**config.mk**
```make
export PLATFORM = ihp-sg13g2
export DESIGN_NAME = neuron_stream_mac
export DESIGN_NICKNAME = d
export VERILOG_FILES = /design/src/rtl/neuron_stream_mac.sv
export SDC_FILE = /design/constraint.sdc
export NUM_CORES = 2
export LEC_CHECK = 0
export BUFFER_PORTS_ARGS = -buffer_cell sg13g2_buf_1
export CORE_MARGIN = 35
export CORE_UTILIZATION = 45
export CTS_CLUSTER_SIZE = 4
export DETAILED_ROUTE_END_ITERATION = 10
export SYNTH_ARGS = -nofsm -noshare
export SYNTH_HDL_FRONTEND = slang
export SYNTH_SLANG_ARGS = --single-unit
```
**constraint.sdc**
```tcl
create_clock -name clk -period 16.2 [get_ports clk]
set_clock_uncertainty 0.1 [all_clocks]
set_input_delay 4.86 -clock clk [delete_from_list [all_inputs] [get_ports clk]]
set_output_delay 4.86 -clock clk [all_outputs]
set_load 0.05 [all_outputs]
```
**src/rtl/neuron_stream_mac.sv**
```systemverilog
// Streaming fully connected neuron: sum(pixel*weight) + bias over NUM_INPUTS terms,
// LANES pairs per beat, full-precision accumulation, saturating output, optional ReLU.
`timescale 1ns/1ps

// state  | meaning
// IDLE   | waiting for start; out/out_valid hold the last result
// LOAD   | accepting operand beats (in_ready=1)
// DRAIN  | last product stage flushes into the accumulator
// FINISH | bias add, saturation, ReLU; result registered
// DONE   | done pulse, result valid; returns to IDLE
module neuron_stream_mac #(
  parameter int NUM_INPUTS   = 784,
  parameter int LANES        = 4,
  parameter int PIXEL_WIDTH  = 10,
  parameter int WEIGHT_WIDTH = 19,
  parameter int OUTPUT_WIDTH = 26
) (
  input  logic                            clk,
  input  logic                            rst,
  input  logic                            start,
  input  logic [WEIGHT_WIDTH-1:0]         bias,
  input  logic                            relu_en,
  input  logic                            in_valid,
  output logic                            in_ready,
  input  logic [LANES*PIXEL_WIDTH-1:0]    in_pixels,
  input  logic [LANES*WEIGHT_WIDTH-1:0]   in_weights,
  output logic                            busy,
  output logic                            done,
  output logic                            out_valid,
  output logic [OUTPUT_WIDTH-1:0]         out
);

  localparam int BEATS     = NUM_INPUTS / LANES;
  localparam int CNT_W     = (BEATS > 1) ? $clog2(BEATS) : 1;
  localparam int ACC_WIDTH = PIXEL_WIDTH + WEIGHT_WIDTH + 1 + $clog2(NUM_INPUTS);
  localparam int PROD_W    = PIXEL_WIDTH + 1 + WEIGHT_WIDTH;
  localparam int SUM_W     = ACC_WIDTH + 1;
  localparam logic [CNT_W-1:0] LAST_BEAT = CNT_W'(BEATS - 1);

  typedef enum logic [2:0] {IDLE, LOAD, DRAIN, FINISH, DONE} state_t;

  state_t                         state;
  logic [CNT_W-1:0]               beat_cnt;
  logic signed [ACC_WIDTH-1:0]    acc;
  logic signed [ACC_WIDTH-1:0]    p_prod [LANES];
  logic                           p_valid;
  logic signed [WEIGHT_WIDTH-1:0] bias_q;
  logic                           relu_q;

  logic                           accept;
  logic signed [PIXEL_WIDTH:0]    px_s   [LANES];
  logic signed [WEIGHT_WIDTH-1:0] wt_s   [LANES];
  logic signed [PROD_W-1:0]       prod   [LANES];
  logic signed [ACC_WIDTH-1:0]    lane_prod [LANES];
  logic signed [ACC_WIDTH-1:0]    p_sum;
  logic signed [SUM_W-1:0]        total;
  logic [OUTPUT_WIDTH-1:0]        result;

  assign accept = in_valid && in_ready;

  // Pixels are unsigned, so a zero MSB makes them safe signed multiplicands.
  always_comb begin
    for (int k = 0; k < LANES; k++) begin
      px_s[k]      = $signed({1'b0, in_pixels[k*PIXEL_WIDTH +: PIXEL_WIDTH]});
      wt_s[k]      = $signed(in_weights[k*WEIGHT_WIDTH +: WEIGHT_WIDTH]);
      prod[k]      = px_s[k] * wt_s[k];
      lane_prod[k] = ACC_WIDTH'(prod[k]);
    end
  end

  always_comb begin
    p_sum = '0;
    for (int k = 0; k < LANES; k++) begin
      p_sum = p_sum + p_prod[k];
    end
  end

  assign total = SUM_W'(acc) + SUM_W'(bias_q);

  always_comb begin
    result = total[OUTPUT_WIDTH-1:0];
    if (total[SUM_W-1:OUTPUT_WIDTH-1] != {(SUM_W-OUTPUT_WIDTH+1){total[SUM_W-1]}}) begin
      result = total[SUM_W-1] ? {1'b1, {(OUTPUT_WIDTH-1){1'b0}}}
                              : {1'b0, {(OUTPUT_WIDTH-1){1'b1}}};
    end
    if (relu_q && total[SUM_W-1]) begin
      result = '0;
    end
  end

  always_ff @(posedge clk or posedge rst) begin
    if (rst) begin
      state     <= IDLE;
      beat_cnt  <= '0;
      acc       <= '0;
      p_valid   <= 1'b0;
      for (int k = 0; k < LANES; k++) p_prod[k] <= '0;
      bias_q    <= '0;
      relu_q    <= 1'b0;
      out       <= '0;
      out_valid <= 1'b0;
      done      <= 1'b0;
      busy      <= 1'b0;
      in_ready  <= 1'b0;
    end else begin
      done <= 1'b0;
      // Bubbles leave p_valid low, so stalled cycles contribute nothing.
      p_valid <= accept;
      if (accept) p_prod <= lane_prod;
      if (p_valid) acc <= acc + p_sum;

      case (state)
        IDLE: begin
          if (start) begin
            bias_q    <= bias;
            relu_q    <= relu_en;
            acc       <= '0;
            beat_cnt  <= '0;
            out_valid <= 1'b0;
            busy      <= 1'b1;
            in_ready  <= 1'b1;
            state     <= LOAD;
          end
        end
        LOAD: begin
          if (accept) begin
            beat_cnt <= beat_cnt + 1'b1;
            if (beat_cnt == LAST_BEAT) begin
              in_ready <= 1'b0;
              state    <= DRAIN;
            end
          end
        end
        DRAIN: state <= FINISH;
        FINISH: begin
          out       <= result;
          out_valid <= 1'b1;
          done      <= 1'b1;
          state     <= DONE;
        end
        DONE: begin
          busy  <= 1'b0;
          state <= IDLE;
        end
        default: state <= IDLE;
      endcase
    end
  end

endmodule

```
==> reports/summary.txt <==
Status: completed
Worst r2r dst: out[14]
Final instance area: 0.0980 sq mm
Initial antenna violation count: 0
Initial DRC count: 3365
Post-cts hold buffer count: 0
Largest net degree at the start of global routing: 9
Syn-to-layout area delta: -3.63%
Metal4 Resource Use GR: 0.0815%
Crit path capture type: register
Number of vias per cell: 6.38
Netlist Area Pre-Place: 0.102 sq mm
Row cnt: 125
Core area: 0.225 sq mm
Multi-input logic area: 0.0772 sq mm
CP max stage cell: a221oi_1
Final TNS setup: 0 ps
Placed Cells: 8897
Crit path kind: in -> reg
Total grt overflow: 0
GRT Max-Usage Layer: Metal2
Num CTS Buffers: 64
RSZ-0062 raised after global routing: false
Post-cts resize count: 0
Global-route wire length before repair: 336000 microns
Clock Tree Buf Depth: 3
Slowest stage delay, CP: 310 ps
Cells after Synth: 9325
Minimum clock period: 8870 ps
Post-synthesis simple-gate area fraction: 31.7%
HP Class: reg -> reg
CTS tree: built
Final number of setup-violating endpoints: 0
GP Congestion: 0.504
Syn nets: 9465
Hold Crit Endpoint: out[20]
Seq/Total Area, Yosys: 10.5%
Largest family of logic cells by synthesized area: simple AND/OR/NAND/NOR gates
Layout cell share with drive strength beyond 1: 1.18%
Lkg Pwr: 8240 nW
Tcrit/Tclk final: 54.7%
Filler cell count in the final layout: 14700
Startpoint Class: input pin
GRT Resource Usage Total: 8.91%
GRT Metal3 Usage: 14.3%
Initial core utilization: 45.3%
Post-DRT Antenna Nets: 0
# Taps: 0
Slew Limit Fails: 0
Largest fanout on the critical path: 8
Final hold vios: 0
Distinct cells, synth: 38
Most common cell on crit path: buf_1
Vias: 57200
Die W: 546 microns
Cell depth of the worst hold path: 2
Worst reg2reg setup slack: 11800 ps
Cell Area, Placed: 0.0951 sq mm
DR pass1 iterations: 5
Diodes inserted: 0
Post-synthesis compound-gate area fraction: 21.0%
Required time of the critical path: 16240 ps
Dpl hpwl: 182000 microns
Worst Max-Slew Pin Slew: 596 ps
Max VDD drop: 0.00650 V
Count of max-cap constraint violations: 0
Htree depth: 3
Synth Area per Inst: 10.9 sq um
Max-fanout violation count: 0
Fin cells: 8963
Input/output buffers: 169
Clock tree sinks: 218
Avg WL per Cell: 24.0 microns
Number of global-route vias before repair: 53700
Fin Hold WS: 188 ps
Overall die height: 546 microns
Die Area: 0.298 sq mm
Seq cells post-synth: 218
Yosys synthesis warning count: 1
PwrDens: 85.3 mW/mm^2
Xor/xnor share of the synthesized area: 21.9%
Clock slew at reported path FFs: 20 ps
# IOs: 170
Root Driver: buf_16
Grt Metal2 use: 21.9%
RR Startpoint: acc[0]
Post-route DRC: 0
Fmax: 113 MHz
Mux contribution to synthesized area: 1.30%
Routed WL: 215000 microns
Final nets: 9103
Max transition margin: 76.2%
Hold_sp: out[20]
Worst R2R Path Depth: 22
Worst path arrival time: 8910 ps
# Post-CTS Setup Buffers: 0
Reg area: 0.0107 sq mm
Insertion delay to the later sink of the worst-skew pair: 280 ps
[routing by layer]
| layer | wire [microns] | vias to the layer above | share of wire [%] |
|---|---|---|---|
| Metal5 | 108 | - | 0.050 |
| Metal4 | 8090 | 14 | 3.8 |
| Metal3 | 94100 | 1456 | 44 |
| Metal2 | 113000 | 25900 | 52 |
| Metal1 | - | 29900 | - |
[logic make-up (layout without fill, tap and decap cells)]
logic type | Yosys count | in the layout
muxes | 72 | 72
and+or+nand+nor | 3861 | 3861
xor gates and xnor gates | 1534 | 1534
DFF | 218 | 218
AOI/OAI and AO/OA | 2155 | 2155
buffers and inverters | 1485 | 1123
[Yosys cell counts, drive strengths merged]
library cell / n / area [sq um]
nand2: 1469 / 10700
buf: 1224 / 12400
xnor2: 1159 / 16800
o21ai: 1020 / 9250
nor2: 805 / 5850
a21oi: 560 / 5130
xor2: 375 / 5440
a22oi: 262 / 2840
inv: 261 / 1420
and2: 250 / 2270
nand2b: 250 / 2270
dfrbpq: 218 / 10700
a21o: 206 / 2620
or2: 187 / 1700
nand4: 183 / 1990
nand3: 177 / 1610
nor3: 164 / 1530
nor2b: 152 / 1380
a221oi: 107 / 1550
mux2: 71 / 1290
or3: 57 / 724
nand3b: 47 / 597
and3: 44 / 559
nor4: 37 / 457
and4: 23 / 334
or4: 16 / 232
mux4: 1 / 38.1
[worst max-delay path: cells and delay by family]
kind,cells,cell delay (ps)
compound gates,10,1740
buf+inv,5,850
xor+xnor,2,350
simple gates,8,1090
[placed cells by master, fill, tap and decap left out, types with 13 or more instances in the layout]
master       n
a221oi_1   107
nand3b_1    47
dfrbpq_1   218
nor2b_1    152
o21ai_1   1020
a21o_1     204
or2_1      187
nand2b_1   250
buf_1      796
nand2_2     13
nand2_1   1456
nor2_1     802
xor2_1     375
a22oi_1    262
buf_16      65
nand3_1    177
and4_1      23
inv_1      260
nor3_1     158
a21oi_1    550
nand4_1    183
mux2_1      71
xnor2_1   1159
and3_1      44
or3_1       57
or4_1       16
and2_1     250
nor4_1      32
[worst max-delay path by stage]
stage | startpoint | end
2_1_floorplan | rst | acc[0]
6_report | in_pixels[22] | p_prod[67]
4_1_cts | in_pixels[22] | p_prod[67]
3_5_place_dp | in_pixels[22] | p_prod[67]
3_3_place_gp | in_pixels[22] | p_prod[67]
5_1_grt | in_pixels[22] | p_prod[67]
[report_power, final]
| group | internal, mW | total (mW) | switching (mW) |
|---|---|---|---|
| registers | 1.05 | 1.25 | 0.195 |
| logic | 2.61 | 6.30 | 3.69 |
| clock network | 0.581 | 0.810 | 0.222 |
| total | 4.25 | 8.36 | 4.11 |
[cell type report]
cell class,count,share of cell area [%]
flip-flops and latches,218,10.9
clock buffers,65,3.01
repair buffers,796,5.89
clock inverters,1,0.00740
inverters,261,1.45
multi-input cells,7622,78.8
[metrics by stage]
stage | worst slack (ps) | utilization [%] | power [mW]
2_1_floorplan | 7340 | - | 6.65
3_3_place_gp | 7190 | 42.4 | 7.34
3_5_place_dp | 7060 | 42.4 | 7.49
4_1_cts | 7400 | 43.7 | 8.33
5_1_grt | 6970 | 43.7 | 9.11
6_report | 7330 | 43.7 | 8.36
[sequential cells by signal (all words and copies together), names as in the netlist]
register	count
state	3
acc	40
busy	1
out	26
done	1
bias_q	19
in_ready	1
beat_cnt	8
relu_q	1
p_valid	1
out_valid	1
p_prod	116
(Power assumes the default switching activity.)
